This design was run with modified .lib files in place of the original ASAP7 PDK's. Gate delays, capacitances and power were changed (see the excerpt below), so these are not the results of the original ASAP7. The PDK's .lef, .gds and wire RC files are unchanged.

File: src/rtl/stream_to_tensor.sv
// Packs a channel-major stream of WIDTH-bit elements into one flat CH*H*W tensor vector.
// Define STREAM_TO_TENSOR_PINGPONG_EN for a second bank so capture overlaps with hold.
module stream_to_tensor #(
    parameter int CH        = 1,
    parameter int H         = 1,
    parameter int W         = 1,
    parameter int WIDTH     = 16,
    parameter     PRECISION = "Q8.8"
) (
    input  logic                              clk,
    input  logic                              rst_n,
    input  logic                              in_valid,
    output logic                              in_ready,
    input  logic signed [WIDTH-1:0]           in_data,
    input  logic                              in_last,
    output logic                              out_valid,
    input  logic                              out_ready,
    output logic signed [CH*H*W*WIDTH-1:0]    out_vec,
    output logic                              err_frame
);

    localparam int N     = CH * H * W;
    localparam int CNT_W = (N > 1) ? $clog2(N) : 1;
    localparam logic [CNT_W-1:0] LAST_IDX = CNT_W'(N - 1);

    // The format tag travels with the instance for downstream bookkeeping only.
    if ($bits(PRECISION) == 0) begin : g_untagged
    end

    logic [CNT_W-1:0] count_r;
    logic             err_frame_r;
    logic             in_ready_r;
    logic             out_valid_r;
    logic             accept_s;
    logic             last_beat_s;

    // Handshake decode for the input side.
    always_comb begin
        accept_s    = in_valid && in_ready_r;
        last_beat_s = accept_s && (count_r == LAST_IDX);
    end

    // Element counter: position of the next element inside the tensor.
    always_ff @(posedge clk or negedge rst_n) begin
        if (!rst_n) begin
            count_r <= '0;
        end else if (accept_s) begin
            if (count_r == LAST_IDX) begin
                count_r <= '0;
            end else begin
                count_r <= count_r + CNT_W'(1);
            end
        end else begin
            count_r <= count_r;
        end
    end

    // Sticky framing check; the tensor still completes on count alone.
    always_ff @(posedge clk or negedge rst_n) begin
        if (!rst_n) begin
            err_frame_r <= 1'b0;
        end else if (accept_s && (in_last != (count_r == LAST_IDX))) begin
            err_frame_r <= 1'b1;
        end else begin
            err_frame_r <= err_frame_r;
        end
    end

`ifdef STREAM_TO_TENSOR_PINGPONG_EN

    logic [N*WIDTH-1:0] bank_r [2];
    logic [1:0]         full_r;
    logic [1:0]         full_n_s;
    logic               wb_r;
    logic               rb_r;
    logic               wb_n_s;
    logic               rb_n_s;
    logic               take_s;
    logic [N*WIDTH-1:0] out_vec_s;

    // Element capture into the bank currently being filled.
    always_ff @(posedge clk or negedge rst_n) begin
        if (!rst_n) begin
            bank_r[0] <= '0;
            bank_r[1] <= '0;
        end else if (accept_s) begin
            bank_r[wb_r][count_r*WIDTH +: WIDTH] <= in_data;
        end else begin
            bank_r[0] <= bank_r[0];
            bank_r[1] <= bank_r[1];
        end
    end

    // Next bank flags/pointers; fill-complete and drain may coincide on different banks.
    always_comb begin
        take_s   = out_valid_r && out_ready;
        full_n_s = full_r;
        wb_n_s   = wb_r;
        rb_n_s   = rb_r;
        if (take_s) begin
            full_n_s[rb_r] = 1'b0;
            rb_n_s         = ~rb_r;
        end else begin
            rb_n_s         = rb_r;
        end
        if (last_beat_s) begin
            full_n_s[wb_r] = 1'b1;
            wb_n_s         = ~wb_r;
        end else begin
            wb_n_s         = wb_r;
        end
    end

    // Bank state registers with handshake outputs registered from next state.
    always_ff @(posedge clk or negedge rst_n) begin
        if (!rst_n) begin
            full_r      <= 2'b00;
            wb_r        <= 1'b0;
            rb_r        <= 1'b0;
            in_ready_r  <= 1'b1;
            out_valid_r <= 1'b0;
        end else begin
            full_r      <= full_n_s;
            wb_r        <= wb_n_s;
            rb_r        <= rb_n_s;
            in_ready_r  <= ~full_n_s[wb_n_s];
            out_valid_r <= full_n_s[rb_n_s];
        end
    end

    // Read-bank select for the presented tensor.
    always_comb begin
        if (rb_r) begin
            out_vec_s = bank_r[1];
        end else begin
            out_vec_s = bank_r[0];
        end
    end

    assign out_vec = out_vec_s;

`else

    typedef enum logic [0:0] {
        ST_FILL = 1'b0,
        ST_HOLD = 1'b1
    } state_t;

    state_t             state_r;
    logic [N*WIDTH-1:0] bank_r;

    // Element capture; writes only happen in FILL, so the held tensor never moves.
    always_ff @(posedge clk or negedge rst_n) begin
        if (!rst_n) begin
            bank_r <= '0;
        end else if (accept_s) begin
            bank_r[count_r*WIDTH +: WIDTH] <= in_data;
        end else begin
            bank_r <= bank_r;
        end
    end

    // FILL/HOLD controller with registered handshake outputs.
    always_ff @(posedge clk or negedge rst_n) begin
        if (!rst_n) begin
            state_r     <= ST_FILL;
            in_ready_r  <= 1'b1;
            out_valid_r <= 1'b0;
        end else begin
            case (state_r)
                ST_FILL: begin
                    if (last_beat_s) begin
                        state_r     <= ST_HOLD;
                        in_ready_r  <= 1'b0;
                        out_valid_r <= 1'b1;
                    end else begin
                        state_r     <= ST_FILL;
                        in_ready_r  <= 1'b1;
                        out_valid_r <= 1'b0;
                    end
                end
                ST_HOLD: begin
                    if (out_ready) begin
                        state_r     <= ST_FILL;
                        in_ready_r  <= 1'b1;
                        out_valid_r <= 1'b0;
                    end else begin
                        state_r     <= ST_HOLD;
                        in_ready_r  <= 1'b0;
                        out_valid_r <= 1'b1;
                    end
                end
                default: begin
                    state_r     <= ST_FILL;
                    in_ready_r  <= 1'b1;
                    out_valid_r <= 1'b0;
                end
            endcase
        end
    end

    assign out_vec = bank_r;

`endif

    assign in_ready  = in_ready_r;
    assign out_valid = out_valid_r;
    assign err_frame = err_frame_r;

endmodule

File: config.mk
export PLATFORM = asap7
export DESIGN_NAME = stream_to_tensor
export DESIGN_NICKNAME = d
export VERILOG_FILES = /design/src/rtl/stream_to_tensor.sv
export SDC_FILE = /design/constraint.sdc
export NUM_CORES = 1
export LEC_CHECK = 0
export BUFFER_PORTS_ARGS = -buffer_cell BUFx2_ASAP7_75t_R
export CAP_MARGIN = 20
export CORE_UTILIZATION = 48
export CORNER = TC
export CTS_CLUSTER_SIZE = 28
export DETAILED_ROUTE_END_ITERATION = 8
export GPL_ROUTABILITY_DRIVEN = 0
export PLACE_DENSITY = 0.79
export SLEW_MARGIN = 25
export SYNTH_ARGS = -nofsm -noshare
export SYNTH_HDL_FRONTEND = slang
export SYNTH_SLANG_ARGS = --single-unit
export TC_NLDM_LIB_FILES = /design/modified/asap7sc7p5t_AO_RVT_TT_nldm_211120.lib /design/modified/asap7sc7p5t_INVBUF_RVT_TT_nldm_220122.lib /design/modified/asap7sc7p5t_OA_RVT_TT_nldm_211120.lib /design/modified/asap7sc7p5t_SIMPLE_RVT_TT_nldm_211120.lib /design/modified/asap7sc7p5t_SEQ_RVT_TT_nldm_220123.lib
File: constraint.sdc
# times in ps, capacitances in fF
create_clock -name clk -period 240 [get_ports clk]
set_input_delay 12 -clock clk [delete_from_list [all_inputs] [get_ports clk]]
set_output_delay 12 -clock clk [all_outputs]
set_load 1 [all_outputs]
File: asap7_excerpts/config.mk
# Some lines of asap7/config.mk
# A value set with ?= is a default, which the design's own settings replace.
export DONT_USE_CELLS          = *x1p*_ASAP7* *xp*_ASAP7*
export DONT_USE_CELLS          += SDF* ICG*
export MIN_ROUTING_LAYER       ?= M2
export MIN_CLK_ROUTING_LAYER   ?= M4
export MAX_ROUTING_LAYER       ?= M7
File: asap7_excerpts/tech.lef
# Some lines of asap7/lef/asap7_tech_1x_201209.lef
LAYER M1
  TYPE ROUTING ;
  DIRECTION VERTICAL ;
  PITCH 0.036 ;
  WIDTH 0.018 ;
END M1
LAYER M2
  TYPE ROUTING ;
  DIRECTION HORIZONTAL ;
  WIDTH 0.018 ;
  PITCH 0.045 0.036 ;
END M2
LAYER M3
  TYPE ROUTING ;
  DIRECTION VERTICAL ;
  PITCH 0.036 ;
  WIDTH 0.018 ;
END M3
LAYER M4
  TYPE ROUTING ;
  DIRECTION HORIZONTAL ;
  PITCH 0.048 ;
  WIDTH 0.024 ;
END M4
LAYER M5
  TYPE ROUTING ;
  DIRECTION VERTICAL ;
  PITCH 0.048 ;
  WIDTH 0.024 ;
END M5
LAYER M6
  TYPE ROUTING ;
  DIRECTION HORIZONTAL ;
  PITCH 0.064 ;
  WIDTH 0.032 ;
END M6
LAYER M7
  TYPE ROUTING ;
  DIRECTION VERTICAL ;
  PITCH 0.064 ;
  WIDTH 0.032 ;
  TYPE ROUTING ;
  DIRECTION VERTICAL ;
END M7
# Some lines of asap7/lef/asap7sc7p5t_28_R_1x_220121a.lef
SITE asap7sc7p5t
  CLASS CORE ;
  SIZE 0.054 BY 0.270 ;
END asap7sc7p5t
File: asap7_excerpts/setRC.tcl
# Some lines of asap7/setRC.tcl
# kohm/um and fF/um, for estimates until the routed wires are extracted.
set_layer_rc -layer M2 -resistance 4.62311E-02 -capacitance 1.84542E-01
set_layer_rc -layer M3 -resistance 3.63251E-02 -capacitance 1.53955E-01
set_layer_rc -layer M4 -resistance 2.03083E-02 -capacitance 1.89434E-01
set_layer_rc -layer M5 -resistance 1.93005E-02 -capacitance 1.71593E-01
set_layer_rc -layer M6 -resistance 1.18619E-02 -capacitance 1.76146E-01
set_layer_rc -layer M7 -resistance 1.25311E-02 -capacitance 1.47030E-01
set_wire_rc -signal -resistance 3.23151E-02 -capacitance 1.73323E-01
set_wire_rc -clock -resistance 5.13971E-02 -capacitance 1.44549E-01
File: asap7_excerpts/modified/cells.lib
/* Modified .lib (not the original ASAP7 values) */
/* Excerpt of the modified library that the flow read. It holds, for a selection of cell families,
   the type with the most total area after synthesis (run 1). Some cells of the worst setup path
   after synthesis (run 1) are included. Delay tables are given for some arcs of that path, cut to
   the rows and columns near its slews and loads. Where several tables fit an arc's edges, the
   slowest sets its delay; tables that set no delay on this path are left out. The other tables are
   samples, cut to their first index points. Units and nominal conditions, the same in each file,
   are given once. Other cells, attributes and tables are omitted. */
/* /design/modified/asap7sc7p5t_AO_RVT_TT_nldm_211120.lib (modified) */
library (asap7sc7p5t_AO_RVT_TT_nldm_211120) {
  delay_model : table_lookup;
  capacitive_load_unit (1,ff);
  leakage_power_unit : "1pW";
  time_unit : "1ps";
  voltage_unit : "1V";
  nom_voltage : 0.7;
  lu_table_template (delay_template_7x7_x1) {
    variable_1 : input_net_transition;
    variable_2 : total_output_net_capacitance;
  }
  power_lut_template (power_template_7x7_x1) {
    variable_1 : input_transition_time;
    variable_2 : total_output_net_capacitance;
  }
  cell (AO21x1_ASAP7_75t_R) {
    area : 0.08748;
    leakage_power () {
      value : 133.466;
    }
    pin (Y) {
      direction : output;
      function : "(A1 * A2) + (B)";
      internal_power () {
        related_pin : "B";
        when : "(!A1 * !A2)";
        rise_power (power_template_7x7_x1) {
          index_1 ("5, 10");
          index_2 ("0.72, 1.44, 2.88");
          values ( \
            "0.0929862, 0.0967159, 0.0997694", \
            "0.089159, 0.092678, 0.0958438" \
          );
        }
      }
    }
    pin (A1) {
      direction : input;
      capacitance : 0.67835;
    }
    pin (A2) {
      direction : input;
      capacitance : 0.695424;
    }
    pin (B) {
      direction : input;
      capacitance : 0.696299;
    }
  }
  cell (AO21x2_ASAP7_75t_R) {
    area : 0.10206;
    pin (Y) {
      direction : output;
      function : "(A1 * A2) + (B)";
      timing () {
        related_pin : "B";
        timing_sense : positive_unate;
        timing_type : combinational;
        when : "(!A1 * A2)";
        cell_rise (delay_template_7x7_x1) {
          index_1 ("5, 10, 20");
          index_2 ("1.44, 2.88");
          values ( \
            "19.072, 23.0719", \
            "21.2858, 25.305", \
            "25.2451, 29.2321" \
          );
        }
      }
    }
    pin (A1) {
      direction : input;
      capacitance : 0.678734;
    }
    pin (A2) {
      direction : input;
      capacitance : 0.697596;
    }
    pin (B) {
      direction : input;
      capacitance : 0.698384;
    }
  }
}
/* /design/modified/asap7sc7p5t_INVBUF_RVT_TT_nldm_220122.lib (modified) */
library (asap7sc7p5t_INVBUF_RVT_TT_nldm_211120) {
  lu_table_template (delay_template_7x7_x1) {
    variable_1 : input_net_transition;
    variable_2 : total_output_net_capacitance;
  }
  cell (BUFx4f_ASAP7_75t_R) {
    area : 0.11664;
    pin (Y) {
      direction : output;
      function : "A";
      timing () {
        related_pin : "A";
        timing_sense : positive_unate;
        timing_type : combinational;
        cell_rise (delay_template_7x7_x1) {
          index_1 ("20, 40");
          index_2 ("5.76, 11.52, 23.04");
          values ( \
            "34.1307, 42.428, 58.3759", \
            "41.3216, 49.7244, 65.8612" \
          );
        }
      }
    }
    pin (A) {
      direction : input;
      capacitance : 1.31549;
    }
  }
  cell (BUFx6f_ASAP7_75t_R) {
    area : 0.1458;
    leakage_power () {
      value : 482.941;
    }
    pin (Y) {
      direction : output;
      function : "A";
    }
    pin (A) {
      direction : input;
      capacitance : 1.57576;
    }
  }
  cell (INVx1_ASAP7_75t_R) {
    area : 0.04374;
    leakage_power () {
      value : 65.4833;
    }
    pin (Y) {
      direction : output;
      function : "!A";
    }
    pin (A) {
      direction : input;
      capacitance : 0.595131;
    }
  }
  cell (INVx8_ASAP7_75t_R) {
    area : 0.1458;
    pin (Y) {
      direction : output;
      function : "!A";
      timing () {
        related_pin : "A";
        timing_sense : negative_unate;
        timing_type : combinational;
        cell_rise (delay_template_7x7_x1) {
          index_1 ("10, 20, 40");
          index_2 ("5.76, 11.52");
          values ( \
            "9.08721, 12.2154", \
            "11.9564, 16.0011", \
            "16.0257, 21.4614" \
          );
        }
      }
    }
    pin (A) {
      direction : input;
      capacitance : 4.42615;
    }
  }
}
/* /design/modified/asap7sc7p5t_OA_RVT_TT_nldm_211120.lib (modified) */
library (asap7sc7p5t_OA_RVT_TT_nldm_211120) {
  lu_table_template (delay_template_7x7_x1) {
    variable_1 : input_net_transition;
    variable_2 : total_output_net_capacitance;
  }
  cell (OA21x2_ASAP7_75t_R) {
    area : 0.10206;
    leakage_power () {
      value : 160.04;
    }
    pin (Y) {
      direction : output;
      function : "(A1 * B) + (A2 * B)";
      timing () {
        related_pin : "A1";
        timing_sense : positive_unate;
        timing_type : combinational;
        cell_rise (delay_template_7x7_x1) {
          index_1 ("5, 10");
          index_2 ("1.44, 2.88");
          values ( \
            "15.5658, 18.2874", \
            "16.6882, 19.4079" \
          );
        }
      }
    }
    pin (A1) {
      direction : input;
      capacitance : 0.709996;
    }
    pin (A2) {
      direction : input;
      capacitance : 0.74866;
    }
    pin (B) {
      direction : input;
      capacitance : 0.732997;
    }
  }
}
/* /design/modified/asap7sc7p5t_SIMPLE_RVT_TT_nldm_211120.lib (modified) */
library (asap7sc7p5t_SIMPLE_RVT_TT_nldm_211120) {
  lu_table_template (delay_template_7x7_x1) {
    variable_1 : input_net_transition;
    variable_2 : total_output_net_capacitance;
  }
  power_lut_template (power_template_7x7_x1) {
    variable_1 : input_transition_time;
    variable_2 : total_output_net_capacitance;
  }
  cell (AND3x1_ASAP7_75t_R) {
    area : 0.08748;
    leakage_power () {
      value : 129.98;
    }
    pin (Y) {
      direction : output;
      function : "(A * B * C)";
      timing () {
        related_pin : "A";
        timing_sense : positive_unate;
        timing_type : combinational;
        cell_rise (delay_template_7x7_x1) {
          index_1 ("20, 40, 80");
          index_2 ("0.72, 1.44, 2.88");
          values ( \
            "26.8471, 30.6782, 37.3293", \
            "31.8661, 35.8124, 42.5477", \
            "38.6528, 42.607, 49.3975" \
          );
        }
      }
      internal_power () {
        related_pin : "C";
        rise_power (power_template_7x7_x1) {
          index_1 ("5, 10");
          index_2 ("0.72, 1.44");
          values ( \
            "0.125956, 0.131451", \
            "0.121814, 0.127057" \
          );
        }
      }
    }
    pin (A) {
      direction : input;
      capacitance : 0.737194;
    }
    pin (B) {
      direction : input;
      capacitance : 0.691269;
    }
    pin (C) {
      direction : input;
      capacitance : 0.690362;
    }
  }
  cell (NAND2x2_ASAP7_75t_R) {
    area : 0.1458;
    leakage_power () {
      value : 197.069;
    }
    pin (Y) {
      direction : output;
      function : "(!A) + (!B)";
      timing () {
        related_pin : "A";
        timing_sense : negative_unate;
        timing_type : combinational;
        cell_rise (delay_template_7x7_x1) {
          index_1 ("5, 10");
          index_2 ("1.44, 2.88");
          values ( \
            "9.48336, 12.2766", \
            "11.0414, 13.7965" \
          );
        }
      }
    }
    pin (A) {
      direction : input;
      capacitance : 2.63321;
    }
    pin (B) {
      direction : input;
      capacitance : 2.79414;
    }
  }
  cell (NOR2x1_ASAP7_75t_R) {
    area : 0.08748;
    leakage_power () {
      value : 73.0359;
    }
    pin (Y) {
      direction : output;
      function : "(!A * !B)";
      timing () {
        related_pin : "A";
        timing_sense : negative_unate;
        timing_type : combinational;
        cell_rise (delay_template_7x7_x1) {
          index_1 ("5, 10");
          index_2 ("0.72, 1.44");
          values ( \
            "11.7751, 15.3347", \
            "13.6828, 17.2705" \
          );
        }
      }
    }
    pin (A) {
      direction : input;
      capacitance : 1.34182;
    }
    pin (B) {
      direction : input;
      capacitance : 1.36302;
    }
  }
  cell (TIEHIx1_ASAP7_75t_R) {
    area : 0.04374;
    leakage_power () {
      value : 1.29771;
    }
    pin (H) {
      direction : output;
      function : "1";
    }
  }
}
/* /design/modified/asap7sc7p5t_SEQ_RVT_TT_nldm_220123.lib (modified) */
library (asap7sc7p5t_SEQ_RVT_TT_nldm_220123) {
  lu_table_template (delay_template_7x7) {
    variable_1 : input_net_transition;
    variable_2 : total_output_net_capacitance;
  }
  power_lut_template (passive_power_template_7x1) {
    variable_1 : input_transition_time;
  }
  cell (DFFASRHQNx1_ASAP7_75t_R) {
    area : 0.37908;
    leakage_power () {
      value : 432.832;
    }
    pin (QN) {
      direction : output;
      function : "IQN";
      timing () {
        related_pin : "CLK";
        timing_sense : non_unate;
        timing_type : rising_edge;
        cell_fall (delay_template_7x7) {
          index_1 ("5, 10, 20");
          index_2 ("2.88, 5.76");
          values ( \
            "55.7894, 66.9356", \
            "57.2247, 68.3708", \
            "60.0141, 71.1623" \
          );
        }
      }
    }
    pin (CLK) {
      direction : input;
      capacitance : 0.45827;
      internal_power () {
        when : "(!D * !RESETN * !SETN * !QN)";
        rise_power (passive_power_template_7x1) {
          index_1 ("5, 10, 20");
          values ( \
            "0.259004, 0.256185, 0.251451" \
          );
        }
      }
    }
    pin (D) {
      direction : input;
      capacitance : 0.556062;
    }
    pin (RESETN) {
      direction : input;
      capacitance : 0.732392;
    }
    pin (SETN) {
      direction : input;
      capacitance : 1.06866;
    }
    ff (IQN,IQNN) {
      clear : "!SETN";
      clocked_on : "CLK";
      next_state : "!D";
      preset : "!RESETN";
    }
  }
}
(results with the modified .lib)
Cells and area after synthesis (run 1), for the excerpt's cell types
{"cell_type": "DFFASRHQNx1", "count": 19, "area_um2": 7.203}
{"cell_type": "AND3x1", "count": 14, "area_um2": 1.225}
{"cell_type": "AO21x1", "count": 10, "area_um2": 0.875}
{"cell_type": "INVx1", "count": 18, "area_um2": 0.787}
{"cell_type": "AO21x2", "count": 7, "area_um2": 0.714}
{"cell_type": "BUFx6f", "count": 2, "area_um2": 0.292}
{"cell_type": "OA21x2", "count": 2, "area_um2": 0.204}
{"cell_type": "INVx8", "count": 1, "area_um2": 0.146}
{"cell_type": "NAND2x2", "count": 1, "area_um2": 0.146}
{"cell_type": "BUFx4f", "count": 1, "area_um2": 0.117}
{"cell_type": "NOR2x1", "count": 1, "area_um2": 0.087}
{"cell_type": "TIEHIx1", "count": 1, "area_um2": 0.044}
{"cell_type": "types not in the excerpt (4)", "count": 4, "area_um2": 0.583}
{"cell_type": "all cells", "count": 81, "area_um2": 12.422}

Cell delays on the worst setup path before layout (run 1)
No wires, ideal clock.
{"block": "synth_launch", "kind": "register -> register", "launch_clk_at_ps": 0.0}
{"cell_type": "DFFASRHQNx1", "arc": "CLK -> QN", "edge_in_out": "rise -> fall", "in_slew_ps": 0.0, "load_fF": 4.42, "arc_delay_ps": 60.3}
{"cell_type": "INVx8", "arc": "A -> Y", "edge_in_out": "fall -> rise", "in_slew_ps": 39.8, "load_fF": 9.71, "arc_delay_ps": 19.7}
{"cell_type": "BUFx4f", "arc": "A -> Y", "edge_in_out": "rise -> rise", "in_slew_ps": 22.8, "load_fF": 7.51, "arc_delay_ps": 37.7}
{"cell_type": "AND3x1", "arc": "A -> Y", "edge_in_out": "rise -> rise", "in_slew_ps": 28.5, "load_fF": 0.69, "arc_delay_ps": 28.8}
{"cell_type": "AO21x2", "arc": "B -> Y", "edge_in_out": "rise -> rise", "in_slew_ps": 13.3, "load_fF": 0.56, "arc_delay_ps": 20.1}
{"block": "synth_capture", "arrival_time_ps": 166.7, "required_time_ps": 224.1, "path_slack_ps": 57.4}

(results with the modified .lib)
==> summary.md, run 1 <==
| Metric | Value |
|---|---|
| Vias | `1026` |
| Clock buffer depth | `2` |
| Hold WC Path Type | `in2reg` |
| Drt first pass iters | `2` |
| Nature of the critical path startpoint | `flip-flop` |
| M3 Usage GRT | `13.6%` |
| Commonest non-fill, non-tap cell in the layout | `BUFx2` |
| F_max | `4.77 GHz` |
| Critical path class | `reg2out` |
| Placed cells | `170` |
| Fin cells | `200` |
| Sequential area share after synthesis | `58.0%` |
| Hold Path Origin | `out_ready` |
| Critical Path Source | `in_ready` |
| Clock sinks | `19` |
| CTS tree | `built` |
| Commonest cells after routing, fill and taps aside | `68 x BUFx2, 19 x INVx1, 19 x DFFASRHQNx1, 19 x TIEHIx1, 14 x AND3x1` |
| Pwr per Cell Area | `19000 mW/mm2` |
| Simple-gate portion of the synthesized area | `12.4%` |
| Cells along the critical path | `INVx8 -> BUFx2` |
| DRT Wirelength | `260 um` |
| Largest family of logic cells by synthesized area | `compound AO/OA/AOI/OAI gates` |
| CTS Root Cell | `BUFx2` |
| Site row count | `18` |
| CTS buffer count | `3` |
| Aggregate global-route resource usage | `6.92%` |
| Top_reg_cell synth | `DFFASRHQNx1` |
| FF-to-FF Start | `in_ready` |
| Final Cycle Share | `87.3%` |
| Number of remaining DRC errors | `0` |
| M2 GRT Util | `13.8%` |
| Worst Skew | `6.04 ps` |
| Synthesized instance count | `81` |
| LEAKAGE | `15.2 nW` |
| Effective utilization at floorplan | `50.9%` |
| Post-synth cell types | `16` |
| Mapped Area | `12.4 um2` |
| First-pass GRT wire length | `438 um` |
| Slowest cell on crit path | `DFFASRHQNx1` |
| N_diodes | `0` |
| Critical path capture point type | `primary output` |
| Max-capacitance violation count | `0` |
| RSZ-0062 raised after global routing | `no` |
| GR Overflow Total | `0` |
| Largest net degree at the start of global routing | `20` |
| Yosys top cell by area | `DFFASRHQNx1` |
| CP arrival | `198 ps` |
| Post-CTS Repair Setup Buffers | `0` |
| DR iter-0 viols | `18` |
| Final Hold Viols | `0` |
| # setup viols final | `0` |
| Worst skew pair latency | `66 ps` |
| GR peak layer | `M2` |
| Placeable Area | `24.4 um2` |
| Chip height | `7.09 um` |
| H-tree Lvls | `1` |
| Routed WL per cell | `1.30 um` |
| Worst-path clk slew | `42 ps` |
| Post_cts resized | `0` |
| Die W | `7.09 um` |
| Final core occ | `76.2%` |
| Worst-Margin Slew | `109 ps` |
| Number of I/O port buffers | `39` |
| Cells taking the most area after synthesis | `DFFASRHQNx1 58%, AND3x1 9.9%, AO21x1 7.0%` |
| Area share of fa/ha/maj cells after synthesis | `0%` |
| Nets | `186` |
| Synth-to-layout area growth | `49.6%` |
| Fraction of layout cells with a size suffix above 1 | `48.8%` |
| Compound-Gate Fraction of Synth Area | `16.3%` |
| CP Data Required Time | `228 ps` |
| Asr flop ratio synth | `100%` |
| Final HPWL DP | `187 um` |
| Synthesized area per cell | `0.153 um2` |
| XOR/XNOR Fraction of Synth Area | `0%` |
| YS warnings | `1` |
| Max-slew violations | `0` |
| Max VDD drop | `0.00954 V` |
| Max_slew headroom | `65.8%` |
| M4 Use GR | `2.67%` |
| Antenna viol nets, final | `0` |
| Vias in the first global route | `1034` |
| Tmin final | `210 ps` |
| Vias per inst | `5.13` |
| Setup TNS Final | `0 ps` |
| Post-synth top area share | `58.0%` |
| Max FO, Critical Path | `19` |
| Design Power | `0.353 mW` |
| Area of the die | `50.2 um2` |
| Status | `finished clean` |
| IO Pins | `40` |
| #FFs+latches synth | `19` |
| Crit path largest cell delay | `71 ps` |
-- final cells by class --
cell class              count  area (um2)
flip-flops and latches     19        7.20
fillers                   119        5.82
repair buffers             65        4.74
multi-input cells          38        3.57
well taps                  36        1.05
inverters                  19       0.933
tie cells                  19       0.831
clock buffers               3       0.219
clock inverters             1      0.0437
-- state kept, by name, summed over array words and instances (netlist names) --
register and cells:
in_ready 1, out_vec 16, out_valid 1, err_frame 1
-- cell families after synthesis --
logic type | after synthesis
other cells | 1
simple gates | 17
buf+inv | 23
flops | 19
compound gates | 21
-- cells in the mapped netlist (2+ instances only) --
cell type / number
BUFx6f: 2
AO21x2: 7
DFFASRHQNx1: 19
INVx1: 18
OA21x2: 2
AND3x1: 14
AO21x1: 10
-- report_power, final --
group	switching [mW]	internal, mW
Sequential	0.0159	0.132
Clock	0.0286	0.0131
Combinational	0.0829	0.0808
-- repair_timing --
item	4_1_cts	5_1_grt
endpoints found under the setup margin	0	0
endpoints found under the hold margin	38	0
hold buffers	26	0
-- per-stage QoR --
step	cell area (um2)	hold WS [ps]	worst slack, ps
after global placement	16.4	31.5	51.4
after CTS	18.6	4.18	29.2
after detailed placement	16.4	31.5	49.1
final	18.6	4.81	30.4
after floorplan	13.2	-10.1	57.4
after global routing	18.6	3.73	21.4
-- metal layers --
metal,share of wire [%],wire (um),up-vias
M1,-,-,400
M2,33,86,519
M3,47,122,80
M4,12,30,27
M5,8.1,21,0
M6,0,0,0
M7,0,0,-
-- path summary, 6_finish.rpt --
path | end | slack [ps] | cells after the start
max | in_ready | 30 | 2
min | in_ready | 5 | 4
max reg2reg | out_vec[6] | 47 | 3
min reg2reg | in_ready | 60 | 1
max in group asynchronous | out_vec[9] | 140 | 5
min in group asynchronous | in_ready | 12 | 4
-- worst max-delay path: cells and delay by family (launching register included) --
family | cells | cell delay [ps]
flip-flops | 1 | 71
buffers and inverters | 2 | 60
Power figures use the tool's default switching activity.
==> run 2, diff against run 1 <==
--- a/config.mk
+++ b/config.mk
@@ -7,12 +7,14 @@
 export LEC_CHECK = 0
 export BUFFER_PORTS_ARGS = -buffer_cell BUFx2_ASAP7_75t_R
 export CAP_MARGIN = 20
-export CORE_UTILIZATION = 48
+export CORE_MARGIN = 1
+export CORE_UTILIZATION = 50
 export CORNER = TC
+export CTS_BUF_LIST = BUFx4_ASAP7_75t_R
 export CTS_CLUSTER_SIZE = 28
 export DETAILED_ROUTE_END_ITERATION = 8
 export GPL_ROUTABILITY_DRIVEN = 0
-export PLACE_DENSITY = 0.79
+export PLACE_DENSITY = 0.82
 export SLEW_MARGIN = 25
 export SYNTH_ARGS = -nofsm -noshare
 export SYNTH_HDL_FRONTEND = slang
(results with the modified .lib)
==> summary.md, run 2 (same netlist as run 1, synthesis figures left out) <==
| Metric | Value |
|---|---|
| Max FO, Critical Path | `19 (unchanged)` |
| F_max | `4.65 GHz (-2.5%)` |
| Post-CTS Repair Setup Buffers | `0 (unchanged)` |
| Commonest non-fill, non-tap cell in the layout | `BUFx2` |
| Area of the die | `48.8 um2 (-2.9%)` |
| Max VDD drop | `0.00798 V (-16%)` |
| Aggregate global-route resource usage | `7.02% (+0.10 points)` |
| Final Cycle Share | `89.5% (+2.2 points)` |
| Max_slew headroom | `64.9% (-0.94 points)` |
| RSZ-0062 raised after global routing | `no` |
| Hold Crit Depth | `4 (unchanged)` |
| Status | `finished clean` |
| Largest net degree at the start of global routing | `20 (unchanged)` |
| Worst R2R Path Depth | `3 (unchanged)` |
| Worst Skew | `3.79 ps (-2.25 ps)` |
| Site row count | `18 (unchanged)` |
| Reg2reg setup slack | `47 ps (about the same)` |
| WP buf/inv | `2 (unchanged)` |
| Post_cts resized | `0 (unchanged)` |
| Nets | `185 (-0.54%)` |
| GR Overflow Total | `0 (unchanged)` |
| CTS buffer count | `3 (unchanged)` |
| LEAKAGE | `15.3 nW (+0.88%)` |
| CP Data Required Time | `228 ps (about the same)` |
| Final Hold Viols | `0 (unchanged)` |
| Worst setup endpoint | `in_ready` |
| Cell family with most CP delay | `flip-flops` |
| Crit path largest cell delay | `68 ps (-3 ps)` |
| Worst skew pair latency | `74 ps (+7 ps)` |
| Pwr per Cell Area | `19600 mW/mm2 (+3.0%)` |
| Placeable Area | `23.9 um2 (-2.2%)` |
| Worst-Margin Slew | `112 ps (+3.00 ps)` |
| DR iter-0 viols | `21 (+3)` |
| Fraction of layout cells with a size suffix above 1 | `49.1% (+0.30 points)` |
| Cts hold-fix bufs | `25 (-3.8%)` |
| Final core occ | `78.0% (+1.8 points)` |
| Clock buffer depth | `2 (unchanged)` |
| Commonest cells after routing, fill and taps aside | `64 x BUFx2, 19 x DFFASRHQNx1, 19 x TIEHIx1, 18 x INVx1, 14 x AND3x1` |
| Tmin final | `215 ps (+5.30 ps)` |
| Vias per inst | `5.08 (-0.97%)` |
| Vias in the first global route | `1055 (+2.0%)` |
| CP arrival | `203 ps (+5 ps)` |
| Vias | `1011 (-1.5%)` |
| Chip height | `6.98 um (-1.5%)` |
| CTS Root Cell | `BUFx4` |
| Drt first pass iters | `4 (+2)` |
| Max-slew violations | `0 (unchanged)` |
| Critical path capture point type | `primary output` |
| Setup TNS Final | `0 ps (unchanged)` |
| Critical Path Source | `in_ready` |
| H-tree Lvls | `1 (unchanged)` |
| Number of I/O port buffers | `39 (unchanged)` |
| Worst-path clk slew | `29 ps (-13 ps)` |
| DRT Wirelength | `255 um (-1.9%)` |
| Die W | `6.98 um (-1.5%)` |
| Antenna viol nets, final | `0 (unchanged)` |
| Filler Cells Inserted | `107 (-10%)` |
| Hold WC Path Type | `in2reg` |
| Final HPWL DP | `185 um (-0.80%)` |
| Largest register FFs | `16 (unchanged)` |
| Critical path depth | `2 (unchanged)` |
| Effective utilization at floorplan | `52.0% (+1.1 points)` |
| Nature of the critical path startpoint | `flip-flop` |
| Routed WL per cell | `1.28 um (-1.4%)` |
| FF-to-FF Start | `in_ready` |
| Max-capacitance violation count | `0 (unchanged)` |
| First-pass GRT wire length | `441 um (+0.68%)` |
| Cells along the critical path | `INVx8 -> BUFx2` |
| Number of remaining DRC errors | `0 (unchanged)` |
| IO Pins | `40 (unchanged)` |
| # setup viols final | `0 (unchanged)` |
| Reg-to-Reg End | `out_vec[1]` |
| CTS tree | `built` |
| N_diodes | `0 (unchanged)` |
| Synth-to-layout area growth | `49.9%` |
| Clock sinks | `19 (unchanged)` |
| Slowest cell on crit path | `DFFASRHQNx1` |
| Critical path class | `reg2out` |
## run 2: cell count changes in the layout (fill, tap and decap cells not counted)
cell,change
BUFx2,-4
BUFx4,+3
INVx1,-1
INVx2,+1
## run 2: worst min-delay path by stage
stage                startpoint          end  slack, ps
finish               in_data[2]   out_vec[2]          6
detailed placement      in_last    err_frame         31
global route         in_data[2]   out_vec[2]          6
global placement        in_last    err_frame         32
CTS                 in_data[14]  out_vec[14]          6
floorplan                 rst_n     in_ready        -10
## run 2: stage by stage
step	std cells	area [um2]	setup slack, ps	power, mW	hold slack [ps]
after CTS	199	18.6	24.8	0.366	6.33
after global placement	170	16.4	51.0	0.307	31.5
after global routing	199	18.6	18.4	0.377	5.88
after floorplan	99	13.2	57.4	0.264	-10.1
final	199	18.6	25.1	0.364	6.23
after detailed placement	170	16.4	48.1	0.309	31.3
## run 2: layout make-up
cell class | instances | area (um2) | area share, %
tie cells | 19 | 0.831 | 4.46
flip-flops and latches | 19 | 7.20 | 38.7
clock buffers | 3 | 0.306 | 1.64
multi-input cells | 38 | 3.57 | 19.2
well taps | 36 | 1.05 | 5.64
repair buffers | 64 | 4.67 | 25.1
inverters | 19 | 0.933 | 5.01
clock inverters | 1 | 0.0583 | 0.313
## run 2: power breakdown
group | switching [mW] | internal, mW
Sequential | 0.0158 | 0.132
Clock | 0.0291 | 0.0226
Combinational | 0.0838 | 0.0806
## run 2: metal layers
layer	vias to the layer above	GRT usage, %	routed length [um]
M7	-	0	0
M6	0	0	0
M5	0	3.96	17
M4	20	3.20	30
M3	78	13.9	118
M2	515	13.7	88
M1	398	-	-
## run 2: worst register-to-register path: stages, from the launching register on
cell and delay [ps]:
DFFASRHQNx1 67, INVx8 21, NAND2x2 46, AO21x2 44
==> run 3, diff against run 2 <==
--- a/config.mk
+++ b/config.mk
@@ -5,16 +5,17 @@
 export SDC_FILE = /design/constraint.sdc
 export NUM_CORES = 1
 export LEC_CHECK = 0
+export ABC_AREA = 1
 export BUFFER_PORTS_ARGS = -buffer_cell BUFx2_ASAP7_75t_R
 export CAP_MARGIN = 20
-export CORE_MARGIN = 1
-export CORE_UTILIZATION = 50
+export CORE_MARGIN = 1.2
+export CORE_UTILIZATION = 52
 export CORNER = TC
 export CTS_BUF_LIST = BUFx4_ASAP7_75t_R
 export CTS_CLUSTER_SIZE = 28
 export DETAILED_ROUTE_END_ITERATION = 8
 export GPL_ROUTABILITY_DRIVEN = 0
-export PLACE_DENSITY = 0.82
+export PLACE_DENSITY = 0.83
 export SLEW_MARGIN = 25
 export SYNTH_ARGS = -nofsm -noshare
 export SYNTH_HDL_FRONTEND = slang
(results with the modified .lib)
==> summary.md, run 3 <==
| Metric | Value |
|---|---|
| First-pass GRT wire length | `531 um (+20%)` |
| #FFs+latches synth | `19 (unchanged)` |
| Cell Area, Placed | `18.3 um2 (+11%)` |
| Max-capacitance violation count | `0 (unchanged)` |
| F_max | `4.47 GHz (-3.9%)` |
| Post-synth cell types | `10 (-6)` |
| Max_slew headroom | `62.9% (-2.0 points)` |
| Setup TNS Final | `0 ps (unchanged)` |
| Critical path capture point type | `primary output` |
| Sequential area share after synthesis | `51.0% (-6.9 points)` |
| Synthesized instance count | `99 (+22%)` |
| Post-synth top area share | `51.0% (-6.9 points)` |
| Post-CTS Repair Setup Buffers | `0 (unchanged)` |
| Aggregate global-route resource usage | `7.07% (+0.047 points)` |
| Nature of the critical path startpoint | `flip-flop` |
| Vias | `1204 (+19%)` |
| Mapped Area | `14.1 um2 (+14%)` |
| Hold WC Path Type | `in2async` |
| Commonest cells in the netlist | `36 x OAI21x1, 35 x INVx1, 19 x DFFASRHQNx1` |
| PnR worst setup slack | `16.4 ps (-8.74 ps)` |
| YS warnings | `1 (unchanged)` |
| Final Cycle Share | `93.2% (+3.6 points)` |
| M3 routed WL | `167 um (+42%)` |
| Synth-to-layout area growth | `53.1%` |
| Tmin final | `224 ps (+8.74 ps)` |
| Cells taking the most area after synthesis | `DFFASRHQNx1 51%, OAI21x1 30%, INVx1 11%` |
| Filler Cells Inserted | `109 (+1.9%)` |
| Status | `finished clean` |
| Cts hold-fix bufs | `41 (+64%)` |
| Hold WS | `6.86 ps (+0.627 ps)` |
| Cell family with most CP delay | `buffers and inverters` |
| Slowest cell on crit path | `DFFASRHQNx1` |
| Commonest non-fill, non-tap cell in the layout | `BUFx2` |
| Area of the die | `57.9 um2 (+19%)` |
| Reg2reg setup slack | `51 ps (+4 ps)` |
| Post_cts resized | `0 (unchanged)` |
| H-tree Lvls | `1 (unchanged)` |
| Synthesized area per cell | `0.143 um2 (-7.0%)` |
| Crit path largest cell delay | `66 ps (-2 ps)` |
| Largest register FFs | `16 (unchanged)` |
| Pwr per Cell Area | `22600 mW/mm2 (+16%)` |
| Drt first pass iters | `2 (-2)` |
| FF-to-FF Start | `in_ready` |
| Vias in the first global route | `1242 (+18%)` |
| Antenna viol nets, final | `0 (unchanged)` |
| Area of the multi-input gates | `4.43 um2 (+24%)` |
| Max VDD drop | `0.0121 V (+51%)` |
| WL M4 | `29 um (-3.3%)` |
| Fin cells | `235 (+18%)` |
| Max FO, Critical Path | `3 (-16)` |
| Routed WL per cell | `1.33 um (+3.9%)` |
| Vias per inst | `5.12 (+0.85%)` |
| Placed cells | `190 (+12%)` |
| Cells along the critical path | `INVx1 -> BUFx2` |
| Clock buffer depth | `2 (unchanged)` |
| Reg-to-Reg End | `err_frame` |
| CTS tree | `built` |
| Reg area | `7.20 um2 (unchanged)` |
| WP buf/inv | `2 (unchanged)` |
| DRT Wirelength | `313 um (+23%)` |
| LEAKAGE | `16.7 nW (+8.9%)` |
| Die W | `7.61 um (+8.9%)` |
| CTS buffer count | `3 (unchanged)` |
| Worst skew pair latency | `73 ps (about the same)` |
| Final core occ | `86.7% (+8.7 points)` |
| Worst-path clk slew | `29 ps (about the same)` |
| DR iter-0 viols | `4 (-81%)` |
| CP arrival | `212 ps (+9 ps)` |
| Placeable Area | `24.9 um2 (+4.4%)` |
| N_diodes | `0 (unchanged)` |
| Final HPWL DP | `204 um (+9.9%)` |
| Nets | `221 (+19%)` |
| Worst slack, placed | `52.8 ps (+4.74 ps)` |
| CTS Root Cell | `BUFx4` |
| Site row count | `18 (unchanged)` |
| Commonest cells after routing, fill and taps aside | `80 x BUFx2, 36 x INVx1, 36 x OAI21x1, 19 x DFFASRHQNx1, 19 x TIEHIx1` |
| Asr flop ratio synth | `100% (unchanged)` |
| Worst-Margin Slew | `119 ps (+6.41 ps)` |
| Worst R2R Path Depth | `4 (+1)` |
| Clock sinks | `19 (unchanged)` |
| Wire length on M2 | `90 um (+2.3%)` |
| Top_reg_cell synth | `DFFASRHQNx1` |
| Number of I/O port buffers | `39 (unchanged)` |
| Critical path class | `reg2out` |
| # setup viols final | `0 (unchanged)` |
| Number of remaining DRC errors | `0 (unchanged)` |
| Largest net degree at the start of global routing | `19 (-5.0%)` |
| Worst Skew | `3.43 ps (-0.362 ps)` |
| Fin area | `21.6 um2 (+16%)` |
| Fraction of layout cells with a size suffix above 1 | `44.2% (-4.9 points)` |
| Final Hold Viols | `0 (unchanged)` |
| Design Power | `0.489 mW (+34%)` |
| IO Pins | `40 (unchanged)` |
| Count leader, synth | `OAI21x1` |
| Chip height | `7.61 um (+8.9%)` |
| GR Overflow Total | `0 (unchanged)` |
| RSZ-0062 raised after global routing | `no` |
| Yosys top cell by area | `DFFASRHQNx1` |
| Effective utilization at floorplan | `56.6% (+4.6 points)` |
| Max-slew violations | `0 (unchanged)` |
| CP Data Required Time | `228 ps (about the same)` |
-- run 3: changes by cell type after synthesis, moves of 2 or more --
cell,before,now
OA21x2,2,0
AO21x2,7,0
OAI21x1,1,36
AND3x1,14,0
AO21x1,10,0
BUFx6f,2,0
BUFx3,0,2
INVx1,18,35
-- run 3: cells by family (layout without fill, tap and decap cells) --
family	after synthesis	after routing	synth area share, %
AO/OA/AOI/OAI	36	36	29.8
other	1	19	0.310
buffers and inverters	41	123	17.3
flip-flops	19	19	51.0
AND/OR/NAND/NOR	2	2	1.65
-- run 3: layer usage --
| metal | track usage [%] | share of wire, % |
|---|---|---|
| M2 | 12.9 | 29 |
| M3 | 15.7 | 53 |
| M4 | 2.33 | 9.3 |
| M5 | 3.62 | 8.3 |
| M6 | 0 | 0 |
| M7 | 0 | 0 |
-- run 3: worst min-delay path: stages --
cell and delay [ps]:
BUFx2 18, BUFx2 23, BUFx2 24, BUFx2 28
-- run 3: worst max-delay path by stage --
stage | endpoint | slack (ps) | cells after the start | startpoint
finish | out_valid | 16 | 2 | out_valid
floorplan | out_valid | 40 | 5 | in_ready
global route | out_valid | 12 | 2 | out_valid
global placement | out_vec[1] | 55 | 3 | in_ready
detailed placement | out_vec[1] | 53 | 3 | in_ready
CTS | out_valid | 18 | 2 | out_valid
-- run 3: power breakdown --
group / internal, mW / leakage [nW] / switching [mW] / total, mW
clock: 0.0222 / 0.455 / 0.0288 / 0.0511
combinational: 0.0961 / 11.3 / 0.167 / 0.263
sequential: 0.153 / 4.94 / 0.0211 / 0.175
-- run 3: final cells by class --
| class | instances | area share [%] |
|---|---|---|
| flip-flops and latches | 19 | 33.3 |
| repair buffers | 82 | 27.8 |
| multi-input cells | 38 | 20.5 |
| inverters | 37 | 8.03 |
| well taps | 36 | 4.86 |
| tie cells | 19 | 3.85 |
| clock buffers | 3 | 1.42 |
| clock inverters | 1 | 0.202 |
